`src/rtl/eth_tx_arbiter.sv`:
```
// eth_tx_arbiter: frame-level N-channel transmit arbiter in front of one MAC TX
// byte interface. A granted channel owns the MAC until its valid drops, then an
// IFG_CYCLES idle gap is forced before the next arbitration.
// Optional per-channel completed-frame counters: define ETH_TX_ARBITER_STATS_EN.
module eth_tx_arbiter #(
  parameter int unsigned NUM_CH     = 2,
  parameter int unsigned ARB_MODE   = 0,
  parameter int unsigned IFG_CYCLES = 12,
  parameter int unsigned CNT_W      = 16
) (
  input  logic                    clk,
  input  logic                    rst_n,
  input  logic [NUM_CH*8-1:0]     ch_data_i,
  input  logic [NUM_CH-1:0]       ch_valid_i,
  output logic [NUM_CH-1:0]       ch_ack_o,
  output logic [7:0]              mac_data_o,
  output logic                    mac_valid_o,
  input  logic                    mac_ack_i,
  output logic [NUM_CH-1:0]       grant_o,
  output logic                    busy_o
`ifdef ETH_TX_ARBITER_STATS_EN
  ,
  output logic [NUM_CH*CNT_W-1:0] frame_cnt_o
`endif
);

  localparam int unsigned IDX_W = $clog2(NUM_CH);

  localparam logic [1:0] ST_IDLE = 2'd0;
  localparam logic [1:0] ST_SEND = 2'd1;
  localparam logic [1:0] ST_GAP  = 2'd2;

  localparam logic [7:0] GAP_LOAD = (IFG_CYCLES == 0) ? 8'd0 : 8'(IFG_CYCLES - 1);

  logic [1:0]       state;
  logic [IDX_W-1:0] grant_idx;
  logic [IDX_W-1:0] rr_ptr;
  logic [IDX_W-1:0] rr_next;
  logic [IDX_W-1:0] winner;
  logic [7:0]       gap_cnt;
  logic             any_req;
  logic             owner_valid;
  logic [7:0]       owner_data;
  logic             frame_end;

  assign any_req     = |ch_valid_i;
  assign owner_valid = ch_valid_i[grant_idx];
  assign owner_data  = ch_data_i[{grant_idx, 3'b000} +: 8];
  assign frame_end   = (state == ST_SEND) && !owner_valid;
  assign rr_next     = (grant_idx == IDX_W'(NUM_CH - 1)) ? '0 : grant_idx + 1'b1;
  assign busy_o      = (state != ST_IDLE);

  // Winner search: scan starts at channel 0 (fixed) or at rr_ptr (round-robin)
  always_comb begin
    int unsigned idx;
    logic        found;
    idx    = 0;
    found  = 1'b0;
    winner = '0;
    for (int unsigned off = 0; off < NUM_CH; off++) begin
      idx = (ARB_MODE == 1) ? ((int'(rr_ptr) + off) % NUM_CH) : off;
      if (!found && ch_valid_i[idx]) begin
        found  = 1'b1;
        winner = IDX_W'(idx);
      end
    end
  end

  // MAC and channel-side outputs: transparent path from the owner during SEND
  always_comb begin
    mac_valid_o = 1'b0;
    mac_data_o  = '0;
    ch_ack_o    = '0;
    grant_o     = '0;
    if (state == ST_SEND) begin
      grant_o[grant_idx]  = 1'b1;
      mac_valid_o         = owner_valid;
      ch_ack_o[grant_idx] = mac_ack_i;
      if (owner_valid) begin
        mac_data_o = owner_data;
      end
    end
  end

  // Frame-level FSM: arbitrate in IDLE, hold owner through SEND, count down GAP
  always_ff @(posedge clk or negedge rst_n) begin
    if (!rst_n) begin
      state     <= ST_IDLE;
      grant_idx <= '0;
      rr_ptr    <= '0;
      gap_cnt   <= '0;
    end else begin
      case (state)
        ST_IDLE: begin
          if (any_req) begin
            grant_idx <= winner;
            state     <= ST_SEND;
          end
        end
        ST_SEND: begin
          if (!owner_valid) begin
            grant_idx <= '0;
            if (ARB_MODE == 1) begin
              rr_ptr <= rr_next;
            end
            if (IFG_CYCLES > 0) begin
              state   <= ST_GAP;
              gap_cnt <= GAP_LOAD;
            end else begin
              state <= ST_IDLE;
            end
          end
        end
        ST_GAP: begin
          if (gap_cnt == 8'd0) begin
            state <= ST_IDLE;
          end else begin
            gap_cnt <= gap_cnt - 8'd1;
          end
        end
        default: state <= ST_IDLE;
      endcase
    end
  end

`ifdef ETH_TX_ARBITER_STATS_EN
  logic [NUM_CH-1:0][CNT_W-1:0] frame_cnt;

  assign frame_cnt_o = frame_cnt;

  // Completed-frame counters, bumped for the owner on its end-of-frame cycle
  always_ff @(posedge clk or negedge rst_n) begin
    if (!rst_n) begin
      frame_cnt <= '0;
    end else if (frame_end) begin
      frame_cnt[grant_idx] <= frame_cnt[grant_idx] + 1'b1;
    end
  end
`else
  logic unused_frame_end;
  assign unused_frame_end = frame_end;
`endif

endmodule

```
`config.mk`:
```
export PLATFORM = ihp-sg13g2
export DESIGN_NAME = eth_tx_arbiter
export DESIGN_NICKNAME = d
export VERILOG_FILES = /design/src/rtl/eth_tx_arbiter.sv
export SDC_FILE = /design/constraint.sdc
export NUM_CORES = 1
export LEC_CHECK = 0
export BUFFER_PORTS_ARGS = -buffer_cell sg13g2_buf_4
export CAP_MARGIN = 25
export CORE_AREA = 20 20 83 86
export DETAILED_ROUTE_END_ITERATION = 8
export DIE_AREA = 0 0 103 106
export PLACE_DENSITY = 0.7
export SETUP_SLACK_MARGIN = 0.5
export SKIP_LAST_GASP = 1
export SYNTH_ARGS = -nofsm -noshare
export SYNTH_HDL_FRONTEND = slang
export SYNTH_SLANG_ARGS = --single-unit
```
`constraint.sdc`:
```
create_clock -name clk -period 1.1 [get_ports clk]
set_input_delay 0.055 -clock clk [delete_from_list [all_inputs] [get_ports clk]]
set_output_delay 0.055 -clock clk [all_outputs]
set_load 0.03 [all_outputs]
```
# Word-level counts from Yosys, hierarchy flattened
# Index checks and enable logic that the tools add are counted.
# word_totals
mem_bits_rw,0
memories,0
latch_bits,0
ff_bits,11
in_bits,21
rom_bits,0
# classes
n_mux,21
add_sub_neg,1
n_bitwise,1
eq_ne,6
multipliers,0
n_div,0
reduce_logical,12
shift,1
order_cmp,2
# ops
op,n
$mux W8,4
$pmux W8 S2,1
$shiftx A16 B5 Y8,1
$mux W2,5
$reduce_and A3 Y1,3
$logic_not A8 Y1,1
$mux W1,8
$ne A2 B2 Y1 const B,4
$sub A8 B1 Y8 const B,1
$pmux W2 S3,1
$reduce_bool A2 Y1,3
$and A2 B2 Y2,1
$eq A2 B1 Y1 const B,1
$eq A2 B2 Y1 const B,1
$logic_and A1 B1 Y1,2
$logic_not A2 Y1,1
$lt A1 B2 Y1 const B,1
$pmux W1 S2,1
$reduce_or A2 Y1,1
$demux W1 S1,1
$ge A1 B1 Y1 const B,1
$logic_not A1 Y1,1

# Depth between registers and ports, before layout
# Gate-level depths: netlist of run 1.
# logic_depth
word_depth,6
mapped_depth,5
depth_no_buf,4

# Worst setup path before layout of run 1
# OpenSTA, ideal clock, no wires.
# synth_timing
kind,flip-flop to flip-flop
from,reg gap_cnt[0]
to,reg gap_cnt[6]
period_less_slack_ps,915
n_path_buf,0
required_ps,978
setup_ps,122
path_stages_with_launch,5
arrival_time_ps,793
slack_ps,185
path_cell_list,dfrbpq_1 > or3_1 > or4_1 > nor2_2 > mux2_1
# synth_between
elab_chain_len,3
word_cells_on_any_way,6
# synth_lines
element,line,text
"start, declared",40,logic [7:0] gap_cnt;
"start signal, assigned",118,gap_cnt <= gap_cnt - 8'd1;
$sub A8 B1 Y8 / $logic_not A8 Y1 (equally long branches),"118, 115",
$mux W8 / $ne A2 B2 Y1 (equally long branches),--,
$pmux W8 S2 / $reduce_and A3 Y1 (equally long branches),--,
# Parallel ways exist; a longest one is shown, timed or not. The select of a mux whose other input is x is not followed.
# A chain may end at the register's enable or synchronous reset.

# Final worst setup path of run 1
# layout_timing
from,reg grant_idx
to,out mac_data_o[1]
# layout_between
elab_chain_len,4
word_cells_on_any_way,5
# layout_lines
element,line,text
"start, declared",36,logic [IDX_W-1:0] grant_idx;
"start signal, assigned",96,grant_idx <= winner;
branches (longest 2 deep; another with $shiftx A16 B5 Y8),--,
$mux W8 (*),79,if (owner_valid) begin
$mux W8 (*),75,if (state == ST_SEND) begin
"end, declared",16,"output logic [7:0] mac_data_o,"
# Every way passes the cells marked *. The select of a mux whose other input is x is not followed.

==> out/results.ini, run 1 <==
[outcome]
status = complete, no violations

[sta]
drv_fanout = 0
hold_slack_ns = 0.0699
drv_slew = 0
rsz0062_at_grt = true
final.setup.tns_ns = 0
finalSetupViolations = 0
worstMarginPinSlew_ns = 0.229
relSlewSlack = 0.908
fmax_mhz = 1050
hold_viol = 0
post-route-period-util = 0.864
skew_ns = 0.00212
setup_ws_ns = 0.149
final.min_clock_period_ns = 0.951

[setup_path]
timing.rr.start = grant_idx$_DFFE_PN0P_
r2r_slack_ns = 0.18
critPathMaxFanout = 8
worst_ep_required_time_ns = 1.04
cp-startpoint = grant_idx$_DFFE_PN0P_
path_cells = mux2_2 -> nand2_2 -> buf_8 -> nor2_2 -> buf_8
end_kind = primary output
crit_type = reg2out
reg2reg_to = gap_cnt[1]$_DFFE_PN0P_
critPathLaunchType = flip-flop
slowest_stage = dfrbpq_2
worstPathArrival_ns = 0.90
slowest_delay_ns = 0.22
cpMostUsedCell = buf_8
r2r_cells = 6

[final_layout]
seqCellArea_um2 = 557
syn_to_final_growth_pct = 75.2
nets = 184
diodes = 0
final_util = 0.616
multi_input_area_um2 = 836
final_layout_size_suffix_gt1_frac = 0.519
final_cells = 162
fillerInstances = 207

[placed_design]
io_buffers = 34
place_inst = 133
hpwlAfterDp_mm = 2.86
gp_congestion = 0.496
place_ws_ns = 0.159

[routing]
dr_total_vias = 941
drtAntennaViolNets = 0
drt_iter0_markers = 72
wl_per_cell_um = 25.5
firstDrtPassIters = 4
dr_wl_metal3_mm = 1.35
wl_metal2_mm = 2.60
drt_wl_total_mm = 4.13
viasPerCell = 5.81
dr_wl_metal4_um = 161
remaining_drc_errors = 0

[synth]
yosysWarnings = 1
synth_common_cells = nor2_1, dfrbpq_1, a21oi_1, and2_1, o21ai_1
yosys_register_bits = 11
syn-num-nets = 119
ys.flop_type = dfrbpq_1
yosys.area.top_type = dfrbpq_1
post-synth-top-count-cell = nor2_1
seq_area_frac_synth = 0.406
synthCells = 98
avgSynthCellArea_um2 = 13.5
synth.distinct_cells = 24
netlist_area_um2 = 1330
synth_area_leaders = dfrbpq_1, nor2_1, a21oi_1
synth_top_area_share = 0.406

[grt]
grt_overflow = 0
grt_pass1_vias = 882
grt_pass1_wl_mm = 6.04
grt_max_degree = 9
grt_usage = 0.0508
antenna_found_initial = 0

[pwr]
pwr-share-seq = 0.361
switching_share = 0.353
leakagePower_nw = 112
p_per_area_nw_per_um2 = 937
switchingPower_uw = 768
p_comb_frac = 0.576
ir_drop_mv = 7.66
p_int_mw = 1.41
clkPwrFrac = 0.062

[clock_network]
ctsHoldBuffers = 0
tritoncts = done
path_clk_slew_ns = 0.06
cts.sinks = 11
root_buffer = buf_2
htree_levels = 1
clock_latency_ns = 0.16
cts_max_path_buffers = 2
cts_buffers = 3

[worst_hold_path]
min_path_type = in2async

[floorplan]
die_h_um = 106
row_count = 16
fp.dieArea_um2 = 10900
die_w_um = 103
core_um2 = 3770
tapCellCount = 0
start_util = 0.351
io_pins = 35

[flow_run]
maxCapViolCount = 0

[cell type report]
cell class                      instances  share of cell area
Timing Repair Buffer                   63               0.376
Multi-Input combinational cell         81               0.360
Sequential cell                        11               0.240
Clock buffer                            3              0.0117
Inverter                                3              0.0101
Clock inverter                          1             0.00234
[metal layers]
metal / vias to the layer above / track usage / share of wire
Metal1: 469 / - / -
Metal5: - / 0 / 0.0034
Metal3: 49 / 0.0665 / 0.33
Metal4: 2 / 0 / 0.039
Metal2: 421 / 0.149 / 0.63
[repair_timing]
item	4_1_cts	5_1_grt
endpoints found under the setup margin	24	25
gates resized for setup	27	5
pin swaps	7	5
setup buffers	21	4
[flip-flops by register name, summed over array words and instances, names as in the netlist]
signal and count:
gap_cnt 8, grant_idx 1, state 2
[power by group through the flow]
stage | sequential [mW] | clock [mW] | combinational (mW)
global placement | 0.815 | 0 | 0.823
floorplan | 0.795 | 0 | 0.552
detailed placement | 0.822 | 0 | 0.837
finish | 0.787 | 0.136 | 1.26
global route | 0.795 | 0.153 | 1.34
CTS | 0.783 | 0.140 | 1.16
[cell families after synthesis]
family	Yosys count	share of synthesized area
AND/OR/NAND/NOR	58	0.387
AO/OA/AOI/OAI	21	0.150
flip-flops	11	0.406
buffers and inverters	6	0.0287
multiplexers	2	0.0274
[layout by cell type, fill, tap and decap left out, drive strengths merged, types with 2 or more instances in the layout]
cell | synthesis | layout
buf | 3 | 66
nand2b | 4 | 4
inv | 3 | 4
o21ai | 8 | 8
and2 | 9 | 9
or3 | 3 | 3
nand3 | 2 | 2
mux2 | 2 | 2
or2 | 2 | 2
nor3 | 3 | 3
a22oi | 2 | 2
nor2 | 20 | 20
nor2b | 4 | 4
nand2 | 7 | 7
dfrbpq | 11 | 11
a21oi | 10 | 10
[per-stage QoR]
step	cell area [µm²]	total power, mW
after floorplan	1420	1.35
final	2320	2.18
after detailed placement	1920	1.66
after global routing	2320	2.28
after CTS	2270	2.08
after global placement	1920	1.64
[worst max path at each step]
stage                                        end  slack (ns)  cells past startpoint
after floorplan           gap_cnt[6]$_DFFE_PN0P_        0.20                      4
after global placement    gap_cnt[6]$_DFFE_PN0P_        0.18                      4
after detailed placement  gap_cnt[6]$_DFFE_PN0P_        0.16                      4
after CTS                          mac_data_o[2]        0.18                      5
after global routing               mac_data_o[1]        0.10                      5
final                              mac_data_o[1]        0.15                      5
[worst max-delay path: cells and delay by family, from the launching register on]
family,cells,cell delay [ns]
mux,1,0.17
flops,1,0.22
simple gates,2,0.15
buf+inv,2,0.20
Note: power is estimated with default switching activity, not from simulation.
==> run 2, diff against run 1 <==
- GPL_TIMING_DRIVEN: unset -> 0
==> run 2 against run 1 <==
  * Largest power group unchanged
  * Worst hold slack lost 0.0062 ns
  * Combinational power up 13%
  * Power grew 8.4%
  * Highest routed layer is now Metal4
  * Fmax down 4.8%
  * Critical path depth increased by 1
  * Sequential power is 0.6% higher
==> out/results.ini, run 2 (synthesized netlist as in run 1, its figures left out) <==
[sta]
relSlewSlack = 0.905  ; -0.00385
final.min_clock_period_ns = 0.998  ; +0.0476 ns
rsz0062_at_grt = true
finalSetupViolations = 0  ; unchanged
worstMarginPinSlew_ns = 0.239  ; +0.00966 ns
final.setup.tns_ns = 0  ; unchanged
drv_slew = 0  ; unchanged
skew_ns = 0.00863  ; +0.00651 ns
drv_fanout = 0  ; unchanged
post-route-period-util = 0.908  ; +0.0433
fmax_mhz = 1000  ; -4.8%
hold_viol = 0  ; unchanged

[routing]
firstDrtPassIters = 4  ; unchanged
dr_total_vias = 941  ; unchanged
remaining_drc_errors = 0  ; unchanged
drt_wl_total_mm = 4.23  ; +2.5%
drt_iter0_markers = 64  ; -11%
drtAntennaViolNets = 0  ; unchanged
viasPerCell = 5.63  ; -3.0%
wl_per_cell_um = 25.3  ; -0.57%

[grt]
antenna_found_initial = 0  ; unchanged
grt_usage = 0.0508  ; unchanged
grt_overflow = 0  ; unchanged
grt_pass1_vias = 899  ; +1.9%
grt_max_degree = 9  ; unchanged
grt_pass1_wl_mm = 6.10  ; +0.96%

[setup_path]
r2r_slack_ns = 0.10  ; -0.08 ns
r2r_cells = 6  ; unchanged
worstPathArrival_ns = 1.06  ; +0.16 ns
cp-startpoint = grant_idx$_DFFE_PN0P_
crit_type = reg2reg
critPathMaxFanout = 6  ; -2
end_kind = flip-flop
reg2reg_to = gap_cnt[6]$_DFFE_PN0P_
critPathLaunchType = flip-flop
timing.rr.start = grant_idx$_DFFE_PN0P_
crit_end = gap_cnt[6]$_DFFE_PN0P_
worst_ep_required_time_ns = 1.16  ; +0.12 ns

[floorplan]
io_pins = 35  ; unchanged
tapCellCount = 0  ; unchanged
start_util = 0.351  ; unchanged
die_w_um = 103  ; unchanged
fp.dieArea_um2 = 10900  ; unchanged
row_count = 16  ; unchanged
core_um2 = 3770  ; unchanged
die_h_um = 106  ; unchanged

[clock_network]
tritoncts = done
cts_buffers = 3  ; unchanged
cts_max_path_buffers = 2  ; unchanged
clock_latency_ns = 0.17  ; about the same
ctsHoldBuffers = 0  ; unchanged
path_clk_slew_ns = 0.08  ; +0.02 ns
root_buffer = buf_2
cts.sinks = 11  ; unchanged
htree_levels = 1  ; unchanged

[final_layout]
mostFrequentLayoutCells = buf_8, buf_4, buf_1
diodes = 0  ; unchanged
regMostFlops = gap_cnt
final_layout_size_suffix_gt1_frac = 0.527  ; +0.00843
seqCellArea_um2 = 555  ; -0.33%
nets = 189  ; +2.7%
syn_to_final_growth_pct = 85.1
final_util = 0.650  ; +0.0346
reg_top3 = gap_cnt: 8 flops, state: 2 flops, grant_idx: 1 flops
largest_reg_flops = 8  ; unchanged
fillerInstances = 183  ; -12%
multi_input_area_um2 = 844  ; +0.87%
finalInstanceArea_um2 = 2450  ; +5.6%

[pwr]
leakagePower_nw = 110  ; -1.2%
ir_drop_mv = 6.37  ; -17%
p_per_area_nw_per_um2 = 962  ; +2.6%

[placed_design]
hpwlAfterDp_mm = 2.91  ; +1.7%
gp_congestion = 0.507  ; +2.2%
post_dp_cell_area_um2 = 1940  ; +1.2%
io_buffers = 34  ; unchanged

[flow_run]
maxCapViolCount = 0  ; unchanged

[worst_hold_path]
min_path_type = in2async

[outcome]
status = complete, no violations

[run 2: cell count changes in the layout (fill, tap and decap cells not counted), sizes merged]
cell,before,now
buf,66,71
[run 2: metal layers]
layer / wire (µm) / GRT usage / up-vias / share of wire
Metal3: 1410 / 0.0652 / 39 / 0.33
Metal1: - / - / 482 / -
Metal4: 175 / 0 / 0 / 0.041
Metal2: 2650 / 0.151 / 420 / 0.63
Metal5: 0 / 0 / - / 0
[run 2: stage by stage]
stage | cells | hold slack (ns) | setup WS (ns) | power [mW]
after floorplan | 98 | 0.152 | 0.203 | 1.35
after global placement | 132 | 0.274 | 0.167 | 1.64
after detailed placement | 136 | 0.249 | 0.141 | 1.68
after CTS | 159 | 0.0689 | 0.144 | 2.23
after global routing | 167 | 0.0572 | 0.0826 | 2.48
final | 167 | 0.0637 | 0.102 | 2.36
[run 2: what timing repair did]
| item | CTS | global route |
|---|---|---|
| setup endpoints to repair | 24 | 25 |
| endpoints found under the hold margin | 0 | 0 |
| pin swaps | 9 | 8 |
| setup buffers | 19 | 8 |
| resized for setup | 35 | 8 |
[run 2: report_power, final]
group	internal, mW	switching [mW]
Combinational	0.783	0.635
Clock	0.0576	0.0946
Sequential	0.714	0.0779
Total	1.55	0.808
[run 2: worst min-delay path by stage]
stage	endpoint	from	slack [ns]
5_1_grt	grant_idx$_DFFE_PN0P_	rst_n	0.06
4_1_cts	state[1]$_DFFE_PN0P_	rst_n	0.07
6_report	grant_idx$_DFFE_PN0P_	rst_n	0.06
3_3_place_gp	grant_idx$_DFFE_PN0P_	ch_valid_i[0]	0.27
3_5_place_dp	grant_idx$_DFFE_PN0P_	rst_n	0.25
2_1_floorplan	gap_cnt[1]$_DFFE_PN0P_	rst_n	0.15
[run 2: cell type report]
| cell class | instances | area share |
|---|---|---|
| timing repair buffer | 65 | 0.391 |
| multi-input combinational | 81 | 0.344 |
| sequential | 11 | 0.226 |
| buffer | 3 | 0.0170 |
| clock buffer | 3 | 0.0111 |
| inverter | 3 | 0.00887 |
| clock inverter | 1 | 0.00222 |
[run 2: critical path, stage by stage, from the launching register on]
cell and delay (ns):
dfrbpq_2 0.23, mux2_2 0.20, buf_1 0.08, or2_1 0.11, buf_8 0.08, and2_1 0.07, mux2_1 0.11
==> run 3, diff against run 2 <==
- clock period: 1.1 -> 1.25 ns (I/O delays scaled with it)
==> run 3 against run 2 <==
  * Die area stayed put
  * Wire length fell by 8.0%
  * Sequential share of layout area increased by 1.5 points
  * Combinational power fell by 25%
  * Critical endpoint is now mac_data_o[3]
  * Non-clock buffer count is 7 lower
  * Clock power decreased by 16%
==> out/results.ini, run 3 (synthesized netlist as in run 1, its figures left out) <==
[clock_network]
path_clk_slew_ns = 0.07  ; about the same
root_buffer = buf_2
cts_buffers = 3  ; unchanged
htree_levels = 1  ; unchanged
cts.sinks = 11  ; unchanged
cts_max_path_buffers = 2  ; unchanged
tritoncts = done
clock_latency_ns = 0.17  ; about the same

[floorplan]
row_count = 16  ; unchanged
start_util = 0.351  ; unchanged
tapCellCount = 0  ; unchanged
die_h_um = 106  ; unchanged
core_um2 = 3770  ; unchanged
die_w_um = 103  ; unchanged
io_pins = 35  ; unchanged
fp.dieArea_um2 = 10900  ; unchanged

[setup_path]
crit_type = reg2out
end_kind = primary output
critPathMaxFanout = 8  ; +2
cp_top_family = flip-flops
slowest_stage = dfrbpq_2
path_cells = mux2_2 -> nand2_2 -> buf_8 -> nor2_2 -> buf_8
critPathLaunchType = flip-flop
worst_ep_required_time_ns = 1.19  ; +0.03 ns
r2r_cells = 6  ; unchanged
worstPathArrival_ns = 0.89  ; -0.17 ns
cpMostUsedCell = buf_8
cp.depth = 5  ; -1
slowest_delay_ns = 0.21  ; -0.02 ns
critPathBufInv = 2  ; unchanged

[final_layout]
syn_to_final_growth_pct = 73.9
final_cells = 160  ; -4.2%
finalInstanceArea_um2 = 2310  ; -6.1%
reg_top3 = gap_cnt: 8 flops, state: 2 flops, grant_idx: 1 flops
regMostFlops = gap_cnt
final_layout_size_suffix_gt1_frac = 0.494  ; -0.0332
nets = 182  ; -3.7%
diodes = 0  ; unchanged
mostFrequentLayoutCells = buf_4, buf_8, buf_1
final_common_cell = buf_4
largest_reg_flops = 8  ; unchanged
final_util = 0.611  ; -0.0394

[routing]
drt_iter0_markers = 45  ; -30%
wl_metal2_mm = 2.41  ; -8.9%
drt_wl_total_mm = 3.90  ; -8.0%
dr_total_vias = 872  ; -7.3%
firstDrtPassIters = 4  ; unchanged
wl_per_cell_um = 24.4  ; -3.9%
drtAntennaViolNets = 0  ; unchanged
remaining_drc_errors = 0  ; unchanged
dr_wl_metal3_mm = 1.32  ; -6.2%
dr_wl_metal4_um = 162  ; -7.4%
viasPerCell = 5.45  ; -3.3%

[sta]
finalSetupViolations = 0  ; unchanged
skew_ns = 0.000675  ; -0.00795 ns
worstMarginPinSlew_ns = 0.233  ; -0.00657 ns
drv_fanout = 0  ; unchanged
fmax_mhz = 1050
final.setup.tns_ns = 0  ; unchanged
relSlewSlack = 0.907  ; +0.00262
final.min_clock_period_ns = 0.955
setup_ws_ns = 0.295  ; +0.193 ns
drv_slew = 0  ; unchanged
rsz0062_at_grt = true
hold_viol = 0  ; unchanged
post-route-period-util = 0.764
hold_slack_ns = 0.0786  ; +0.0148 ns

[pwr]
leakagePower_nw = 113  ; +2.2%
p_per_area_nw_per_um2 = 816  ; -15%
ir_drop_mv = 4.92  ; -23%
power.total_mw = 1.88  ; -20%

[placed_design]
hpwlAfterDp_mm = 2.84  ; -2.1%
gp_congestion = 0.508  ; +0.18%
io_buffers = 34  ; unchanged
place_inst = 136  ; unchanged
post_dp_cell_area_um2 = 1910  ; -1.6%
place_ws_ns = 0.291  ; +0.150 ns

[grt]
grt_overflow = 0  ; unchanged
grt_usage = 0.0482  ; -0.00260
grt_pass1_vias = 879  ; -2.2%
antenna_found_initial = 0  ; unchanged
grt_pass1_wl_mm = 5.76  ; -5.5%
grt_max_degree = 9  ; unchanged

[worst_hold_path]
min_path_type = in2async

[flow_run]
maxCapViolCount = 0  ; unchanged

[outcome]
status = complete, no violations

-- run 3: cell types whose count changed in the layout (fill, tap and decap cells not counted), sizes merged --
cell / before / now
buf: 71 / 64
-- run 3: layout make-up --
type / count / area [µm²]
Sequential cell: 11 / 557
Inverter: 3 / 16.3
Clock buffer: 3 / 27.2
Buffer: 3 / 56.2
Multi-Input combinational cell: 81 / 820
Fill cell: 211 / 1470
Timing Repair Buffer: 58 / 824
Clock inverter: 1 / 5.44
-- run 3: path summary, 6_finish.rpt --
check	slack (ns)	startpoint	endpoint
worst max-delay path	0.30	grant_idx$_DFFE_PN0P_	mac_data_o[3]
worst min-delay path	0.08	rst_n	state[1]$_DFFE_PN0P_
worst max register to register	0.31	grant_idx$_DFFE_PN0P_	gap_cnt[3]$_DFFE_PN0P_
worst min register to register	0.31	gap_cnt[4]$_DFFE_PN0P_	gap_cnt[4]$_DFFE_PN0P_
max in group asynchronous	0.88	rst_n	gap_cnt[4]$_DFFE_PN0P_
min in group clk	0.12	ch_valid_i[0]	grant_idx$_DFFE_PN0P_
-- run 3: what timing repair did --
item / in CTS / in global routing
resized for setup: 33 / 3
pin swaps: 13 / 6
hold buffers: 0 / 0
endpoints found under the setup margin: 22 / 24
setup buffers: 14 / 6
hold endpoints to repair: 0 / 0
-- run 3: power by group --
| group | total (mW) | switching, mW | internal (mW) |
|---|---|---|---|
| logic | 1.06 | 0.500 | 0.560 |
| clock network | 0.128 | 0.0778 | 0.0505 |
| registers | 0.694 | 0.0626 | 0.631 |
| total | 1.88 | 0.640 | 1.24 |
-- run 3: layer usage --
metal / part of all wire / GRT usage / vias up
Metal3: 0.34 / 0.0616 / 25
Metal5: 0 / 0 / -
Metal1: - / - / 463
Metal2: 0.62 / 0.137 / 384
Metal4: 0.042 / 0.00690 / 0
